### config.mk
export PLATFORM = asap7
export DESIGN_NAME = uart_recv
export DESIGN_NICKNAME = d
export VERILOG_FILES = /design/src/rtl/uart_recv.sv
export SDC_FILE = /design/constraint.sdc
export NUM_CORES = 1
export LEC_CHECK = 0
export BUFFER_PORTS_ARGS = -buffer_cell BUFx2_ASAP7_75t_R
export CAP_MARGIN = 20
export CELL_PAD_IN_SITES_DETAIL_PLACEMENT = 0
export CELL_PAD_IN_SITES_GLOBAL_PLACEMENT = 1
export CORE_ASPECT_RATIO = 1.75
export CORE_MARGIN = 0.5
export CORE_UTILIZATION = 48
export CORNER = TC
export DETAILED_ROUTE_END_ITERATION = 6
export HOLD_SLACK_MARGIN = 10.0
export PLACE_DENSITY_LB_ADDON = 0.1
export SYNTH_ARGS = -nofsm -noshare
export SYNTH_HDL_FRONTEND = slang
export SYNTH_SLANG_ARGS = --single-unit
### constraint.sdc
# times in ps, capacitances in fF
create_clock -name CLK -period 290 [get_ports CLK]
set_input_delay 14.5 -clock CLK [delete_from_list [all_inputs] [get_ports CLK]]
set_output_delay 14.5 -clock CLK [all_outputs]
set_load 2 [all_outputs]
### src/rtl/uart_recv.sv
// 8N1 UART receiver: mid-bit sampling driven by an oversampling enable.
// Delivers each well-framed byte on DATA with a one-cycle DATA_READY pulse.
module uart_recv #(
    parameter int OVERSAMPLE = 16,
    parameter int CNT_W      = 4
) (
    input  logic       CLK,
    input  logic       RST,
    input  logic       UART_CLK_X16,
    input  logic       RXD,
    output logic [7:0] DATA,
    output logic       DATA_READY,
    output logic       FRAME_ERR,
    output logic       IDLE
);

    typedef enum logic [2:0] {
        S_IDLE  = 3'd0,
        S_START = 3'd1,
        S_DATA  = 3'd2,
        S_STOP  = 3'd3,
        S_WAIT  = 3'd4
    } state_t;

    localparam logic [CNT_W-1:0] MID_START = CNT_W'(OVERSAMPLE / 2 - 1);
    localparam logic [CNT_W-1:0] MID_BIT   = CNT_W'(OVERSAMPLE - 1);
    localparam logic [CNT_W-1:0] CNT_ZERO  = {CNT_W{1'b0}};
    localparam logic [CNT_W-1:0] CNT_ONE   = CNT_W'(1);

    state_t           r_state;
    logic             r_sync1;
    logic             r_sync2;
    logic [CNT_W-1:0] r_cnt;
    logic [2:0]       r_bitcnt;
    logic [7:0]       r_shreg;
    logic [7:0]       r_data;
    logic             r_ready;
    logic             r_ferr;
    logic             r_idle;

    state_t           w_state_nxt;
    logic [CNT_W-1:0] w_cnt_nxt;
    logic [2:0]       w_bitcnt_nxt;
    logic [7:0]       w_shreg_nxt;
    logic [7:0]       w_data_nxt;
    logic             w_ready_nxt;
    logic             w_ferr_nxt;
    logic             w_rxd_s;

    assign w_rxd_s = r_sync2;

    // Two-flop synchroniser for the asynchronous serial line (idles high).
    always_ff @(posedge CLK or negedge RST) begin
        if (!RST) begin
            r_sync1 <= 1'b1;
            r_sync2 <= 1'b1;
        end else begin
            r_sync1 <= RXD;
            r_sync2 <= r_sync1;
        end
    end

    // State, datapath and registered output update.
    always_ff @(posedge CLK or negedge RST) begin
        if (!RST) begin
            r_state  <= S_IDLE;
            r_cnt    <= CNT_ZERO;
            r_bitcnt <= 3'd0;
            r_shreg  <= 8'h00;
            r_data   <= 8'h00;
            r_ready  <= 1'b0;
            r_ferr   <= 1'b0;
            r_idle   <= 1'b1;
        end else begin
            r_state  <= w_state_nxt;
            r_cnt    <= w_cnt_nxt;
            r_bitcnt <= w_bitcnt_nxt;
            r_shreg  <= w_shreg_nxt;
            r_data   <= w_data_nxt;
            r_ready  <= w_ready_nxt;
            r_ferr   <= w_ferr_nxt;
            r_idle   <= (w_state_nxt == S_IDLE);
        end
    end

    // Next-state and datapath decode; the tick counter restarts on every state entry.
    always_comb begin
        w_state_nxt  = r_state;
        w_cnt_nxt    = r_cnt;
        w_bitcnt_nxt = r_bitcnt;
        w_shreg_nxt  = r_shreg;
        w_data_nxt   = r_data;
        w_ready_nxt  = 1'b0;
        w_ferr_nxt   = 1'b0;

        case (r_state)
            S_IDLE: begin
                w_cnt_nxt = CNT_ZERO;
                if (!w_rxd_s) begin
                    w_state_nxt = S_START;
                end else begin
                    w_state_nxt = S_IDLE;
                end
            end

            S_START: begin
                if (UART_CLK_X16) begin
                    if (r_cnt == MID_START) begin
                        w_cnt_nxt = CNT_ZERO;
                        if (!w_rxd_s) begin
                            w_state_nxt  = S_DATA;
                            w_bitcnt_nxt = 3'd0;
                        end else begin
                            // Start bit did not survive to its midpoint: treat as a glitch.
                            w_state_nxt = S_IDLE;
                        end
                    end else begin
                        w_cnt_nxt = r_cnt + CNT_ONE;
                    end
                end else begin
                    w_cnt_nxt = r_cnt;
                end
            end

            S_DATA: begin
                if (UART_CLK_X16) begin
                    if (r_cnt == MID_BIT) begin
                        w_cnt_nxt    = CNT_ZERO;
                        w_shreg_nxt  = {w_rxd_s, r_shreg[7:1]};
                        w_bitcnt_nxt = r_bitcnt + 3'd1;
                        if (r_bitcnt == 3'd7) begin
                            w_state_nxt = S_STOP;
                        end else begin
                            w_state_nxt = S_DATA;
                        end
                    end else begin
                        w_cnt_nxt = r_cnt + CNT_ONE;
                    end
                end else begin
                    w_cnt_nxt = r_cnt;
                end
            end

            S_STOP: begin
                if (UART_CLK_X16) begin
                    if (r_cnt == MID_BIT) begin
                        w_cnt_nxt = CNT_ZERO;
                        if (w_rxd_s) begin
                            w_data_nxt  = r_shreg;
                            w_ready_nxt = 1'b1;
                            w_state_nxt = S_IDLE;
                        end else begin
                            w_ferr_nxt  = 1'b1;
                            w_state_nxt = S_WAIT;
                        end
                    end else begin
                        w_cnt_nxt = r_cnt + CNT_ONE;
                    end
                end else begin
                    w_cnt_nxt = r_cnt;
                end
            end

            S_WAIT: begin
                // A held-low line must return high before another frame is accepted.
                w_cnt_nxt = CNT_ZERO;
                if (w_rxd_s) begin
                    w_state_nxt = S_IDLE;
                end else begin
                    w_state_nxt = S_WAIT;
                end
            end

            default: begin
                w_state_nxt = S_IDLE;
                w_cnt_nxt   = CNT_ZERO;
            end
        endcase
    end

    assign DATA       = r_data;
    assign DATA_READY = r_ready;
    assign FRAME_ERR  = r_ferr;
    assign IDLE       = r_idle;

endmodule

### asap7_excerpts/config.mk
# From asap7/config.mk (excerpt)
# The design's config.mk overrides what is set with ?=.
export DONT_USE_CELLS          = *x1p*_ASAP7* *xp*_ASAP7*
export DONT_USE_CELLS          += SDF* ICG*
export MIN_ROUTING_LAYER       ?= M2
export MIN_CLK_ROUTING_LAYER   ?= M4
export MAX_ROUTING_LAYER       ?= M7
### asap7_excerpts/tech.lef
# From asap7/lef/asap7_tech_1x_201209.lef (excerpt)
LAYER M2
  TYPE ROUTING ;
  DIRECTION HORIZONTAL ;
  WIDTH 0.018 ;
  PITCH 0.045 0.036 ;
END M2
LAYER M3
  TYPE ROUTING ;
  DIRECTION VERTICAL ;
  PITCH 0.036 ;
  WIDTH 0.018 ;
END M3
LAYER M4
  TYPE ROUTING ;
  DIRECTION HORIZONTAL ;
  PITCH 0.048 ;
  WIDTH 0.024 ;
END M4
LAYER M5
  TYPE ROUTING ;
  DIRECTION VERTICAL ;
  PITCH 0.048 ;
  WIDTH 0.024 ;
END M5
LAYER M6
  TYPE ROUTING ;
  DIRECTION HORIZONTAL ;
  PITCH 0.064 ;
  WIDTH 0.032 ;
END M6
LAYER M7
  TYPE ROUTING ;
  DIRECTION VERTICAL ;
  PITCH 0.064 ;
  WIDTH 0.032 ;
  TYPE ROUTING ;
  DIRECTION VERTICAL ;
END M7
# From asap7/lef/asap7sc7p5t_28_R_1x_220121a.lef (excerpt)
SITE asap7sc7p5t
  CLASS CORE ;
  SIZE 0.054 BY 0.270 ;
END asap7sc7p5t
### asap7_excerpts/setRC.tcl
# From asap7/setRC.tcl (excerpt)
# Resistance in kohm and capacitance in fF, per um of wire. Final timing uses extracted values instead.
set_layer_rc -layer M2 -resistance 4.62311E-02 -capacitance 1.84542E-01
set_layer_rc -layer M3 -resistance 3.63251E-02 -capacitance 1.53955E-01
set_layer_rc -layer M4 -resistance 2.03083E-02 -capacitance 1.89434E-01
set_layer_rc -layer M5 -resistance 1.93005E-02 -capacitance 1.71593E-01
set_layer_rc -layer M6 -resistance 1.18619E-02 -capacitance 1.76146E-01
set_layer_rc -layer M7 -resistance 1.25311E-02 -capacitance 1.47030E-01
set_wire_rc -signal -resistance 3.23151E-02 -capacitance 1.73323E-01
set_wire_rc -clock -resistance 5.13971E-02 -capacitance 1.44549E-01
### asap7_excerpts/cells.lib
/* Parts of the Liberty data used for synthesis and timing (excerpt, values as in the source).
   Cells: for some kinds of gate, the type with the most instances after synthesis of the first run.
   It also covers part of the worst setup path after synthesis of the first run. Some of that path's
   arcs have their delay table, in full. Further tables are examples, with their first few index
   points only. Units and nominal conditions, the same in each file, are given once. Other cells,
   attributes and tables are omitted. */
/* asap7/lib/NLDM/asap7sc7p5t_INVBUF_RVT_TT_nldm_220122.lib.gz */
library (asap7sc7p5t_INVBUF_RVT_TT_nldm_211120) {
  delay_model : table_lookup;
  capacitive_load_unit (1,ff);
  leakage_power_unit : "1pW";
  time_unit : "1ps";
  voltage_unit : "1V";
  nom_temperature : 25;
  nom_voltage : 0.7;
  operating_conditions (PVT_0P7V_25C) {
    process : 1;
    temperature : 25;
    voltage : 0.7;
  }
  cell (INVx1_ASAP7_75t_R) {
    area : 0.04374;
    leakage_power () {
      value : 51.1588;
    }
    pin (Y) {
      direction : output;
      function : "!A";
      max_capacitance : 46.08;
    }
    pin (A) {
      direction : input;
      capacitance : 0.619928;
    }
  }
}
/* asap7/lib/NLDM/asap7sc7p5t_OA_RVT_TT_nldm_211120.lib.gz */
library (asap7sc7p5t_OA_RVT_TT_nldm_211120) {
  lu_table_template (delay_template_7x7_x1) {
    variable_1 : input_net_transition;
    variable_2 : total_output_net_capacitance;
  }
  cell (OA21x2_ASAP7_75t_R) {
    area : 0.10206;
    leakage_power () {
      value : 177.822;
    }
    pin (Y) {
      direction : output;
      function : "(A1 * B) + (A2 * B)";
      max_capacitance : 92.16;
      timing () {
        related_pin : "A2";
        timing_sense : positive_unate;
        timing_type : combinational;
        cell_rise (delay_template_7x7_x1) {
          index_1 ("5, 10, 20, 40, 80, 160, 320");
          index_2 ("1.44, 2.88, 5.76, 11.52, 23.04, 46.08, 92.16");
          values ( \
            "20.4887, 24.1613, 30.5242, 42.2934, 65.2524, 110.895, 202.052", \
            "21.9589, 25.6327, 31.9927, 43.7654, 66.7226, 112.372, 203.535", \
            "25.0815, 28.7889, 35.1427, 46.9353, 69.8954, 115.543, 206.698", \
            "30.4579, 34.2161, 40.6171, 52.3912, 75.3931, 120.895, 212.078", \
            "37.5219, 41.3087, 47.7612, 59.6693, 82.7728, 128.479, 219.645", \
            "46.9983, 50.9958, 57.5729, 69.4294, 92.5003, 138.457, 229.699", \
            "59.203, 63.6629, 70.8794, 82.654, 105.725, 151.373, 243.092" \
          );
        }
      }
    }
    pin (A1) {
      direction : input;
      capacitance : 0.554684;
    }
    pin (A2) {
      direction : input;
      capacitance : 0.584891;
    }
    pin (B) {
      direction : input;
      capacitance : 0.572654;
    }
  }
}
/* asap7/lib/NLDM/asap7sc7p5t_SEQ_RVT_TT_nldm_220123.lib */
library (asap7sc7p5t_SEQ_RVT_TT_nldm_220123) {
  power_lut_template (passive_power_template_7x1) {
    variable_1 : input_transition_time;
  }
  cell (DFFASRHQNx1_ASAP7_75t_R) {
    area : 0.37908;
    leakage_power () {
      value : 288.555;
    }
    pin (QN) {
      direction : output;
      function : "IQN";
      max_capacitance : 46.08;
    }
    pin (CLK) {
      direction : input;
      capacitance : 0.462899;
      internal_power () {
        when : "(!D * !RESETN * !SETN * !QN)";
        rise_power (passive_power_template_7x1) {
          index_1 ("5, 10, 20");
          values ( \
            "0.267014, 0.264108, 0.259228" \
          );
        }
      }
    }
    pin (D) {
      direction : input;
      capacitance : 0.561679;
    }
    pin (RESETN) {
      direction : input;
      capacitance : 0.73979;
    }
    pin (SETN) {
      direction : input;
      capacitance : 1.07945;
    }
    ff (IQN,IQNN) {
      clear : "!SETN";
      clocked_on : "CLK";
      next_state : "!D";
      preset : "!RESETN";
    }
  }
}
/* asap7/lib/NLDM/asap7sc7p5t_SIMPLE_RVT_TT_nldm_211120.lib.gz */
library (asap7sc7p5t_SIMPLE_RVT_TT_nldm_211120) {
  lu_table_template (delay_template_7x7_x1) {
    variable_1 : input_net_transition;
    variable_2 : total_output_net_capacitance;
  }
  cell (AND2x2_ASAP7_75t_R) {
    area : 0.08748;
    leakage_power () {
      value : 149.786;
    }
    pin (Y) {
      direction : output;
      function : "(A * B)";
      max_capacitance : 92.16;
    }
    pin (A) {
      direction : input;
      capacitance : 0.483326;
    }
    pin (B) {
      direction : input;
      capacitance : 0.526322;
    }
  }
  cell (AND4x2_ASAP7_75t_R) {
    area : 0.11664;
    pin (Y) {
      direction : output;
      function : "(A * B * C * D)";
      max_capacitance : 92.16;
      timing () {
        related_pin : "D";
        timing_sense : positive_unate;
        timing_type : combinational;
        cell_rise (delay_template_7x7_x1) {
          index_1 ("5, 10, 20, 40, 80, 160, 320");
          index_2 ("1.44, 2.88, 5.76, 11.52, 23.04, 46.08, 92.16");
          values ( \
            "35.8505, 40.578, 48.2422, 61.3045, 85.008, 130.962, 222.242", \
            "36.7973, 41.5265, 49.1926, 62.25, 85.9679, 131.902, 223.204", \
            "38.3768, 43.1163, 50.7862, 63.8108, 87.5492, 133.474, 224.782", \
            "41.1233, 45.8647, 53.5304, 66.5507, 90.2884, 136.222, 227.52", \
            "45.4448, 50.3057, 58.1236, 71.3448, 95.1587, 141.118, 232.412", \
            "51.8977, 56.9762, 64.9899, 78.3974, 102.398, 148.633, 239.911", \
            "61.5785, 66.982, 75.4104, 89.1755, 113.499, 159.835, 251.369" \
          );
        }
      }
    }
    pin (A) {
      direction : input;
      capacitance : 0.594102;
    }
    pin (B) {
      direction : input;
      capacitance : 0.551155;
    }
    pin (C) {
      direction : input;
      capacitance : 0.548683;
    }
    pin (D) {
      direction : input;
      capacitance : 0.565816;
    }
  }
  cell (NAND2x1_ASAP7_75t_R) {
    area : 0.08748;
    leakage_power () {
      value : 91.2355;
    }
    pin (Y) {
      direction : output;
      function : "(!A) + (!B)";
      max_capacitance : 46.08;
    }
    pin (A) {
      direction : input;
      capacitance : 0.990183;
    }
    pin (B) {
      direction : input;
      capacitance : 0.990331;
    }
  }
}
Word-level counts from Yosys, hierarchy flattened
Cells that the tools add are included.
{"block": "op_classes", "n_eq_ne": 13, "mux": 30, "reduce_logical": 8, "n_addsub": 2}
{"operator": "2-to-1 mux 3 bit", "n": 12}
{"operator": "2-to-1 mux 4 bit", "n": 4}
{"operator": "one-hot mux 3 bit (5 select lines)", "n": 1}
{"operator": "2-to-1 mux 1 bit", "n": 10}
{"operator": "!= test 2 bit, second input constant", "n": 5}
{"operator": "one-hot mux 4 bit (2 select lines)", "n": 1}
{"operator": "equality test 3 x 2 -> 1 bit, second input constant", "n": 2}
{"operator": "equality test 3 bit, second input constant", "n": 2}
{"operator": "zero test 3 bit", "n": 2}
{"operator": "one-hot mux 3 bit (2 select lines)", "n": 1}
{"operator": "AND reduction 6 bit", "n": 1}
{"operator": "adder 4 x 1 -> 4 bit, second input constant", "n": 1}
{"operator": "equality test 4 x 3 -> 1 bit, second input constant", "n": 1}
{"operator": "equality test 4 bit, second input constant", "n": 1}
{"operator": "AND reduction 4 bit", "n": 1}
{"operator": "adder 3 x 1 -> 3 bit, second input constant", "n": 1}
{"operator": "equality test 3 x 1 -> 1 bit, second input constant", "n": 1}
{"operator": "AND reduction 3 bit", "n": 1}
{"operator": "2-to-1 mux 2 bit", "n": 1}
{"operator": "!= test 2 x 1 -> 1 bit, second input constant", "n": 1}
{"operator": "AND reduction 2 bit", "n": 1}
{"operator": "nonzero test 2 bit", "n": 1}
{"operator": "OR reduction 2 bit", "n": 1}
{"block": "word_totals", "wordCells": 63, "output_inout_bits": 11, "regBits": 31}

Depth between registers and ports, before layout
Gate-level depths: netlist of the first run.
{"block": "depth", "word_depth": 6, "ltp_mapped": 7, "ltp_nobuf": 5}

Worst setup path after synthesis of the first run
Ideal clock, no wire load.
{"block": "synth_timing", "kind": "flip-flop to flip-flop", "from": "register r_cnt[3]", "to": "register r_data[0] (netlist: DATA[0])", "required_time_ps": 271.2, "t_arrival_ps": 240.1, "path_stages_with_launch": 7, "slack_ps": 31.1, "synth_period_minus_slack_ps": 258.9, "path_cell_list": "DFFASRHQNx1 NOR2x2 AND4x2 AND4x1 BUFx6f BUFx12f OA21x2"}
{"block": "synth_via", "elab_chain_len": 2}
{"element": "start: declaration", "line": "33", "text": "logic [CNT_W-1:0] r_cnt;"}
{"element": "start signal: assignment", "line": "76", "text": "r_cnt <= w_cnt_nxt;"}
{"element": "equality test 4 bit", "line": "146", "text": "if (r_cnt == MID_BIT) begin"}
{"element": "AND reduction 4 bit (no line)"}
{"element": "end signal: assignment", "line": "79", "text": "r_data <= w_data_nxt;"}
{"element": "end: declaration", "line": "36", "text": "logic [7:0] r_data;"}
Every way passes these cells.
A chain may end at the register's enable or synchronous reset.

Worst setup path in the final report of the first run
{"block": "layout_timing", "from": "register r_cnt[1]", "to": "register r_data[5] (netlist: DATA[5])"}
Same word-level chain as after synthesis.

Use of the excerpt's cells after synthesis of the first run
{"cell_type": "DFFASRHQNx1", "n": 31, "area_um2": 11.751}
{"cell_type": "INVx1", "n": 24, "area_um2": 1.050}
{"cell_type": "NAND2x1", "n": 16, "area_um2": 1.400}
{"cell_type": "OA21x2", "n": 11, "area_um2": 1.123}
{"cell_type": "AND2x2", "n": 11, "area_um2": 0.962}
{"cell_type": "AND4x2", "n": 2, "area_um2": 0.233}
{"cell_type": "types not in the excerpt (22)", "n": 51, "area_um2": 5.511}
{"cell_type": "all cells", "n": 146, "area_um2": 22.030}

Worst setup path after synthesis of the first run, arc by arc
Ideal clock, no wire load.
{"block": "synth_path_start", "kind": "flip-flop to flip-flop", "launch_clock_arrival_ps": 0.0}
{"cell_type": "DFFASRHQNx1", "arc": "CLK->QN", "edges": "rise->fall", "input_transition_ps": 0.0, "fanout": 7, "load_cap_fF": 5.30, "arc_delay_ps": 76.8}
{"cell_type": "NOR2x2", "arc": "B->Y", "edges": "fall->rise", "input_transition_ps": 53.6, "fanout": 4, "load_cap_fF": 3.37, "arc_delay_ps": 24.0}
{"cell_type": "AND4x2", "arc": "D->Y", "edges": "rise->rise", "input_transition_ps": 29.9, "fanout": 4, "load_cap_fF": 2.02, "arc_delay_ps": 41.6}
{"cell_type": "AND4x1", "arc": "D->Y", "edges": "rise->rise", "input_transition_ps": 19.6, "fanout": 1, "load_cap_fF": 1.20, "arc_delay_ps": 34.8}
{"cell_type": "BUFx6f", "arc": "A->Y", "edges": "rise->rise", "input_transition_ps": 19.2, "fanout": 7, "load_cap_fF": 8.28, "arc_delay_ps": 23.7}
{"cell_type": "BUFx12f", "arc": "A->Y", "edges": "rise->rise", "input_transition_ps": 16.5, "fanout": 10, "load_cap_fF": 6.65, "arc_delay_ps": 19.5}
{"cell_type": "OA21x2", "arc": "A2->Y", "edges": "rise->rise", "input_transition_ps": 10.2, "fanout": 1, "load_cap_fF": 0.56, "arc_delay_ps": 19.8}
{"block": "synth_path_end", "t_arrival_ps": 240.1, "required_time_ps": 271.2, "slack_ps": 31.1}

==> impl_metrics.csv, run 1 <==
group,metric,value,unit
outcome,outcome,"completed",
sta,rsz0062_at_grt,"false",
global_route,grt_pass1_vias,1483,
sta,slew_violations,0,
critical_path,rrSetupSlack,21,ps
sta,finalHoldWorstSlack,18.65,ps
cts,cts_sinks,31,
global_route,grt_max_degree,29,
drt,first_pass_iters,2,
critical_path,critPathMaxStageDelay,84,ps
sta,finalSetupViolCount,0,
critical_path,critPathArrivalTime,302,ps
drt,finalWirelength,374,um
drt,drtIter0Drc,30,
synth,ys_ff_latch,31,
sta,period_share,92.80,%
die,die_w,6.121,um
power_and_ir_drop,power.density,11640,nW/um^2
critical_path,cp_slowest_cell,"DFFASRHQNx1",
critical_path,endpoint,"DATA[5]$_DFFE_PN0P_",
critical_path,required,323,ps
cts,cts_tree,"built",
sta,maxSlewHeadroom,61.53,%
synth,synthCells,146,
sta,hold_viol_final,0,
critical_path,timing.rr.start,"r_cnt[1]$_DFFE_PN0P_",
critical_path,path_cells,"NOR2x2 -> AND4x2 -> AND4x1 -> BUFx3 -> OA21x2",
sta,setup_tns,0,ps
critical_path,crit_path_end_kind,"flop",
synth,yosysTopAreaCellShare,53.34,%
final_layout,nNetsFinal,210,
die,row_count,33,
global_route,grt_pass1_wl,627,um
power_and_ir_drop,ir_worst_vdd,0.004417,V
drt,vias,1488,
die,start_util,48.71,%
critical_path,reg2regPathDepth,5,
critical_path,path_max_fanout,16,
sta,fin_worst_skew,4.514,ps
sta,fmax,3716,MHz
die,dieArea,60.98,um^2
synth,syn-cell-area,22.03,um^2
die,ios,15,
cts,cts-root-buf,"BUFx2",
synth,yosysUniqueCellTypes,28,
place,dp_hpwl,282.4,um
critical_path,cp-start-kind,"flop",
die,die_h,9.962,um
final_layout,insertedDiodeCount,0,
cts,cts_max_level,2,
synth,ys_warn_count,1,
critical_path,crit_type,"reg2reg",
die,coreArea,45.23,um^2
critical_path,r2r-end,"DATA[5]$_DFFE_PN0P_",
cts,clk_pin_slew,29,ps
synth,syn_area_per_cell,0.1509,um^2
sta,tightest_slew,123.1,ps
cts,cts_buffers,5,
final_layout,syn_to_final_growth,24.82,%
final_layout,stdcell_area,27.50,um^2
drt,routed_via_density,5.471,
synth,synthTopCellsByArea,"DFFASRHQNx1, NAND2x1, OA21x2",
drt,routedWlPerCell,1.375,um
drt,drc,0,
place,place.gp.congestion,0.5245,
synth,seq_area_frac_synth,53.34,%
cts,clockBufferDepth,2,
min_path,worstHoldPathType,"in2async",
cts,clock_latency,50,ps
final_layout,drive_above_1_share,31.55,%
place,io_buffer_count,14,
critical_path,critPathLaunch,"r_cnt[1]$_DFFE_PN0P_",
place,place_area,26.03,um^2
global_route,grtUsageTotal,8.469,%
job,maxCapViolCount,0,
power_and_ir_drop,p_leak,19.10,nW
sta,period_needed,269.1,ps
final_layout,layout_common_cells,"DFFASRHQNx1, TIEHIx1, BUFx2",
synth,yosysTopAreaCell,"DFFASRHQNx1",
global_route,grt-ovfl-total,0,
drt,ant_nets,0,
final_layout,final_util,60.80,%
==> critical path: cells and delay by family, from the launching register on <==
family / cells / cell delay [ps]
and+or+nand+nor: 3 / 100
AOI/OAI and AO/OA: 1 / 30
DFF: 1 / 84
buffers and inverters: 1 / 36
==> metrics by stage <==
stage / std cells / power (W) / setup slack (ps)
floorplan: 176 / 0.0002133 / 31.07
global placement: 255 / 0.0002353 / 32.39
detailed placement: 255 / 0.0002363 / 28.48
CTS: 271 / 0.0003210 / 22.07
global route: 272 / 0.0003308 / 14.80
finish: 272 / 0.0003200 / 20.88
==> timing repair <==
action | 4_1_cts | 5_1_grt
hold buffers | 9 | 1
hold endpoints to repair | 34 | 1
setup buffers | 0 | 0
setup endpoints to repair | 0 | 0
gates resized for setup | 0 | 0
==> routing by layer <==
metal | wire, um | vias up | GRT usage, %
M1 | - | 566 | -
M2 | 112 | 833 | 14.95
M3 | 225 | 68 | 19.71
M4 | 21 | 21 | 2.035
M5 | 15 | 0 | 3.981
M6 | 0 | 0 | 0
M7 | 0 | - | 0
==> how the worst min path moves through the flow <==
| stage | cells past startpoint | endpoint | start | slack [ps] |
|---|---|---|---|---|
| 2_1_floorplan | 0 | IDLE$_DFF_PN1_ | RST | -12 |
| 3_5_place_dp | 1 | r_sync1$_DFF_PN1_ | RXD | 20 |
| 3_3_place_gp | 1 | r_sync1$_DFF_PN1_ | RXD | 20 |
| 4_1_cts | 4 | r_sync1$_DFF_PN1_ | RXD | 11 |
| 5_1_grt | 5 | r_sync2$_DFF_PN1_ | RST | 17 |
| 6_report | 5 | r_sync1$_DFF_PN1_ | RST | 19 |
==> cell usage after synthesis <==
library cell / count
OAI21x1: 3
AO21x1: 2
BUFx2: 4
BUFx12f: 1
BUFx6f: 1
AO221x1: 1
BUFx3: 1
NOR3x1: 1
DFFASRHQNx1: 31
AO32x1: 3
OR4x2: 1
AOI21x1: 7
AND2x2: 11
AND4x1: 3
OR4x1: 3
NOR2x2: 1
AND3x1: 6
NOR2x1: 3
OR3x1: 5
XNOR2x2: 1
NAND2x1: 16
OA21x2: 11
INVx1: 24
OA33x2: 1
AND4x2: 2
TIEHIx1: 1
NAND3x1: 1
AND5x1: 1
==> final cells by class <==
cell class | count | area [um^2]
Fill cell | 260 | 17.73
Sequential cell | 31 | 11.75
Multi-Input combinational cell | 83 | 8.398
Timing Repair Buffer | 30 | 2.274
Tap cell | 66 | 1.925
Tie cell | 31 | 1.356
Inverter | 24 | 1.050
Clock buffer | 7 | 0.7436
==> power by group <==
part	switching, W	leakage (nW)	total, W	internal [W]
combinational	0.0000547	13.0	0.000101	0.0000459
sequential	0.0000183	5.25	0.000135	0.000117
clock	0.0000406	0.887	0.0000840	0.0000434
==> cells by family after synthesis <==
logic type,share of synthesized area [%]
other cells,0.1985
xor+xnor,0.7280
compound gates,14.10
flops,53.34
buf+inv,8.339
simple gates,23.30
==> flip-flops by register name, indices dropped and copies added, names as in the netlist <==
| signal | count |
|---|---|
| DATA | 8 |
| DATA_READY | 1 |
| FRAME_ERR | 1 |
| IDLE | 1 |
| r_bitcnt | 3 |
| r_cnt | 4 |
| r_shreg | 8 |
| r_state | 3 |
| r_sync1 | 1 |
| r_sync2 | 1 |
Power figures use the tool's default switching activity.
==> inputs of run 2 (changes only) <==
--- a/config.mk
+++ b/config.mk
@@ -11,7 +11,7 @@
 export CELL_PAD_IN_SITES_GLOBAL_PLACEMENT = 1
 export CORE_ASPECT_RATIO = 1.75
 export CORE_MARGIN = 0.5
-export CORE_UTILIZATION = 48
+export CORE_UTILIZATION = 35
 export CORNER = TC
 export DETAILED_ROUTE_END_ITERATION = 6
 export HOLD_SLACK_MARGIN = 10.0
==> impl_metrics.csv, run 2 (synthesis results as in run 1) <==
group,metric,value,unit
critical_path,reg2regPathDepth,5,
final_layout,final_cells,282,
critical_path,required,323,ps
cts,clock_latency,50,ps
sta,period_needed,269.7,ps
drt,first_pass_iters,2,
final_layout,layout_common_cells,"DFFASRHQNx1, TIEHIx1, BUFx2",
die,ios,15,
drt,drtIter0Drc,14,
global_route,grt-ovfl-total,0,
sta,slew_violations,0,
cts,cts_tree,"built",
cts,cts_max_level,2,
critical_path,timing.rr.start,"r_cnt[1]$_DFFE_PN0P_",
cts,clockBufferDepth,2,
cts,cts-root-buf,"BUFx2",
power_and_ir_drop,p_leak,19.03,nW
sta,finalSetupViolCount,0,
critical_path,critPathArrivalTime,303,ps
sta,hold_viol_final,0,
global_route,grtUsageTotal,6.660,%
global_route,grt_max_degree,19,
cts,clk_pin_slew,28,ps
sta,fmax,3708,MHz
place,io_buffer_count,14,
global_route,grt_pass1_wl,661,um
outcome,outcome,"completed",
global_route,grt_pass1_vias,1422,
place,place_area,26.32,um^2
critical_path,cp-start-kind,"flop",
place,dp_hpwl,296.6,um
min_path,worstHoldPathType,"in2async",
sta,setup_tns,0,ps
place,placed_cells,265,
final_layout,stdcell_area,27.76,um^2
power_and_ir_drop,power.density,11460,nW/um^2
cts,cts_setup_buffers,0,
place,place.gp.congestion,0.5160,
die,row_count,38,
critical_path,critPathLaunch,"r_cnt[1]$_DFFE_PN0P_",
drt,routedWlPerCell,1.355,um
cts,cts_sinks,31,
critical_path,crit_type,"reg2reg",
sta,fin_worst_skew,3.847,ps
sta,period_share,93.00,%
sta,tightest_slew,85.89,ps
drt,routed_via_density,5.145,
sta,rsz0062_at_grt,"false",
die,die_h,11.50,um
sta,maxSlewHeadroom,73.16,%
critical_path,critPathMaxStageDelay,84,ps
cts,ctsResizeCount,0,
final_layout,final_util,45.55,%
power_and_ir_drop,ir_worst_vdd,0.002788,V
drt,finalWirelength,382,um
die,dieArea,80.43,um^2
drt,vias,1451,
cts,cts_buffers,5,
final_layout,insertedDiodeCount,0,
die,start_util,36.15,%
final_layout,fillers,328,
final_layout,nNetsFinal,209,
drt,ant_nets,0,
critical_path,cp_slowest_cell,"DFFASRHQNx1",
final_layout,syn_to_final_growth,26.01,%
critical_path,path_cells,"NOR2x2 -> AND4x2 -> AND4x1 -> BUFx3 -> OA21x2",
job,maxCapViolCount,0,
critical_path,path_max_fanout,16,
final_layout,drive_above_1_share,31.55,%
drt,drc,0,
die,coreArea,60.94,um^2
power_and_ir_drop,power,0.0003182,W
critical_path,crit_path_end_kind,"flop",
die,die_w,6.997,um
-- run 2: cell count changes in the layout (fill, tap and decap cells not counted) --
cell / delta
BUFx8: +1
BUFx10: -1
-- run 2: layout make-up --
type,instances,area [um^2],share of cell area (%)
timing repair buffer,29,2.202,7.931
clock buffer,8,0.7873,2.836
multi-input combinational,83,8.398,30.25
tap,76,2.216,7.983
tie,31,1.356,4.884
inverter,24,1.050,3.782
sequential,31,11.75,42.33
-- run 2: through the flow --
| step | hold slack (ps) | setup slack [ps] |
|---|---|---|
| 6_report | 20.94 | 20.29 |
| 5_1_grt | 23.06 | 14.49 |
| 4_1_cts | 10.61 | 21.37 |
| 3_5_place_dp | 20.06 | 27.66 |
| 3_3_place_gp | 20.12 | 33.34 |
| 2_1_floorplan | -12.17 | 31.07 |
-- run 2: what timing repair did --
item,in CTS,in global routing
endpoints found under the setup margin,0,0
hold buffers,8,1
endpoints found under the hold margin,21,1
-- run 2: per-layer routing --
layer	vias to the layer above	routed length [um]	GRT usage, %	share of wire [%]
M7	-	0	0	0
M3	62	228	15.89	60
M2	810	123	11.58	32
M1	565	-	-	-
M4	14	18	1.775	4.7
M6	0	0	0	0
M5	0	13	2.890	3.4
-- run 2: critical path: cells and delay by family (launching register included) --
kind / cells / cell delay [ps]
buf+inv: 1 / 36
flops: 1 / 84
simple gates: 3 / 101
compound gates: 1 / 30
-- run 2: worst paths after layout --
kind,end,slack (ps)
min in group CLK,r_cnt[1]$_DFFE_PN0P_,25
max in group asynchronous,r_sync2$_DFF_PN1_,201
worst max register to register,DATA[6]$_DFFE_PN0P_,20
worst min-delay path,r_shreg[4]$_DFFE_PN0P_,21
worst max-delay path,DATA[6]$_DFFE_PN0P_,20
worst min register to register,r_sync2$_DFF_PN1_,46
-- run 2: power breakdown --
part	internal (W)	switching [W]	leakage [nW]
logic	0.0000437	0.0000539	12.9
registers	0.000117	0.0000188	5.25
clock network	0.0000438	0.0000410	0.887
total	0.000204	0.000114	19.0
==> inputs of run 3 (changes only) <==
--- a/config.mk
+++ b/config.mk
@@ -16,6 +16,7 @@
 export DETAILED_ROUTE_END_ITERATION = 6
 export HOLD_SLACK_MARGIN = 10.0
 export PLACE_DENSITY_LB_ADDON = 0.1
+export SETUP_SLACK_MARGIN = 30.0
 export SYNTH_ARGS = -nofsm -noshare
 export SYNTH_HDL_FRONTEND = slang
 export SYNTH_SLANG_ARGS = --single-unit
==> impl_metrics.csv, run 3 (synthesis results as in run 1) <==
group,metric,value,unit
outcome,outcome,"completed",
global_route,grt-ovfl-total,0,
sta,slew_violations,0,
min_path,worstHoldPathType,"in2async",
sta,hold_viol_final,0,
critical_path,cp-start-kind,"flop",
critical_path,reg2regPathDepth,5,
job,maxCapViolCount,0,
place,dp_hpwl,296.6,um
die,ios,15,
critical_path,critPathLaunch,"r_state[0]$_DFF_PN0_",
cts,cts-root-buf,"BUFx2",
die,die_w,6.997,um
cts,cts_sinks,31,
place,io_buffer_count,14,
critical_path,rrSetupSlack,36,ps
sta,period_needed,253.7,ps
sta,finalSetupViolCount,0,
die,die_h,11.50,um
critical_path,crit_type,"reg2reg",
drt,drtIter0Drc,16,
place,placed_cells,265,
critical_path,r2r-end,"IDLE$_DFF_PN1_",
cts,clockBufferDepth,2,
global_route,grt_pass1_vias,1427,
critical_path,critPathArrivalTime,289,ps
die,row_count,38,
critical_path,critPathMaxStageDelay,79,ps
final_layout,nNetsFinal,214,
critical_path,crit_path_end_kind,"flop",
sta,period_share,87.49,%
final_layout,fillers,328,
global_route,grt_max_degree,19,
die,start_util,36.15,%
final_layout,syn_to_final_growth,28.79,%
drt,routed_via_density,5.059,
cts,cts_max_level,2,
place,place.gp.congestion,0.5160,
power_and_ir_drop,ir_worst_vdd,0.002835,V
cts,cts_tree,"built",
sta,maxSlewHeadroom,73.23,%
critical_path,timing.rr.start,"r_state[0]$_DFF_PN0_",
final_layout,final_cells,287,
sta,setup_tns,0,ps
drt,first_pass_iters,3,
sta,finalHoldWorstSlack,21.53,ps
power_and_ir_drop,power.density,11580,nW/um^2
global_route,grtUsageTotal,6.669,%
sta,fmax,3941,MHz
sta,fin_worst_skew,4.002,ps
sta,tightest_slew,85.66,ps
cts,clk_pin_slew,29,ps
drt,vias,1452,
power_and_ir_drop,p_leak,19.98,nW
die,coreArea,60.94,um^2
die,dieArea,80.43,um^2
global_route,grt_pass1_wl,661,um
drt,m2_length,126,um
drt,wl_m4,16,um
cts,clock_latency,50,ps
critical_path,path_cells,"BUFx3 -> OR3x1 -> OR4x1 -> AO32x1 -> NOR3x1",
final_layout,drive_above_1_share,34.12,%
critical_path,cp_slowest_cell,"DFFASRHQNx1",
critical_path,required,325,ps
drt,ant_nets,0,
power_and_ir_drop,power,0.0003284,W
drt,routedWlPerCell,1.352,um
drt,finalWirelength,388,um
drt,maxUsedRoutingLayer,"M5",
critical_path,path_max_fanout,5,
drt,wl_m3,232,um
sta,rsz0062_at_grt,"true",
final_layout,layout_common_cells,"DFFASRHQNx1, TIEHIx1, BUFx2",
drt,drc,0,
cts,cts_buffers,5,
final_layout,insertedDiodeCount,0,
[run 3: cell count changes in the layout (fill, tap and decap cells not counted)]
cell     change
AND3x1       -1
AND3x2       +1
BUFx3        +4
BUFx5        +1
NAND3x1      -1
NAND3x2      +1
[run 3: cell type report]
| class | count | area, um^2 | area share (%) |
|---|---|---|---|
| clock buffer | 8 | 0.7873 | 2.775 |
| inverter | 24 | 1.050 | 3.700 |
| multi-input combinational | 83 | 8.544 | 30.11 |
| sequential | 31 | 11.75 | 41.42 |
| tap | 76 | 2.216 | 7.811 |
| tie | 31 | 1.356 | 4.779 |
| timing repair buffer | 34 | 2.668 | 9.404 |
[run 3: worst max path at each step]
| stage | end | slack (ps) | depth (start not counted) |
|---|---|---|---|
| after detailed placement | DATA[6]$_DFFE_PN0P_ | 28 | 5 |
| final | IDLE$_DFF_PN1_ | 36 | 5 |
| after CTS | r_shreg[6]$_DFFE_PN0P_ | 33 | 5 |
| after global routing | IDLE$_DFF_PN1_ | 29 | 5 |
| after global placement | DATA[5]$_DFFE_PN0P_ | 33 | 5 |
| after floorplan | DATA[0]$_DFFE_PN0P_ | 31 | 6 |
[run 3: repair_timing]
action,4_1_cts,5_1_grt
endpoints found under the hold margin,21,1
setup buffers,1,4
setup endpoints to repair,8,18
resized for setup,1,3
hold buffers,8,1
pin swaps,0,4
[run 3: per-layer routing]
layer,up-vias,GRT usage (%)
M1,574,-
M2,813,11.28
M3,51,16.16
M4,14,1.775
M5,0,2.890
M6,0,0
M7,-,0
[run 3: worst max-delay path: cells and delay by family, from the launching register on]
kind                   cells  cell delay, ps
DFF                        1              79
AOI/OAI and AO/OA          1              42
buffers and inverters      1              30
and+or+nand+nor            3              88
[run 3: metrics by stage]
| stage | utilization [%] | area, um^2 | setup WS (ps) |
|---|---|---|---|
| floorplan | - | 23.34 | 31.07 |
| global placement | 43.18 | 26.32 | 33.34 |
| detailed placement | 43.18 | 26.32 | 27.66 |
| CTS | 45.62 | 27.80 | 33.15 |
| global route | 46.56 | 28.37 | 28.76 |
| finish | 46.56 | 28.37 | 36.28 |
[run 3: report_power, final]
part / switching (W) / total [W] / internal, W
clock network: 0.0000414 / 0.0000851 / 0.0000438
registers: 0.0000174 / 0.000134 / 0.000117
logic: 0.0000584 / 0.000109 / 0.0000504
total: 0.000117 / 0.000328 / 0.000211
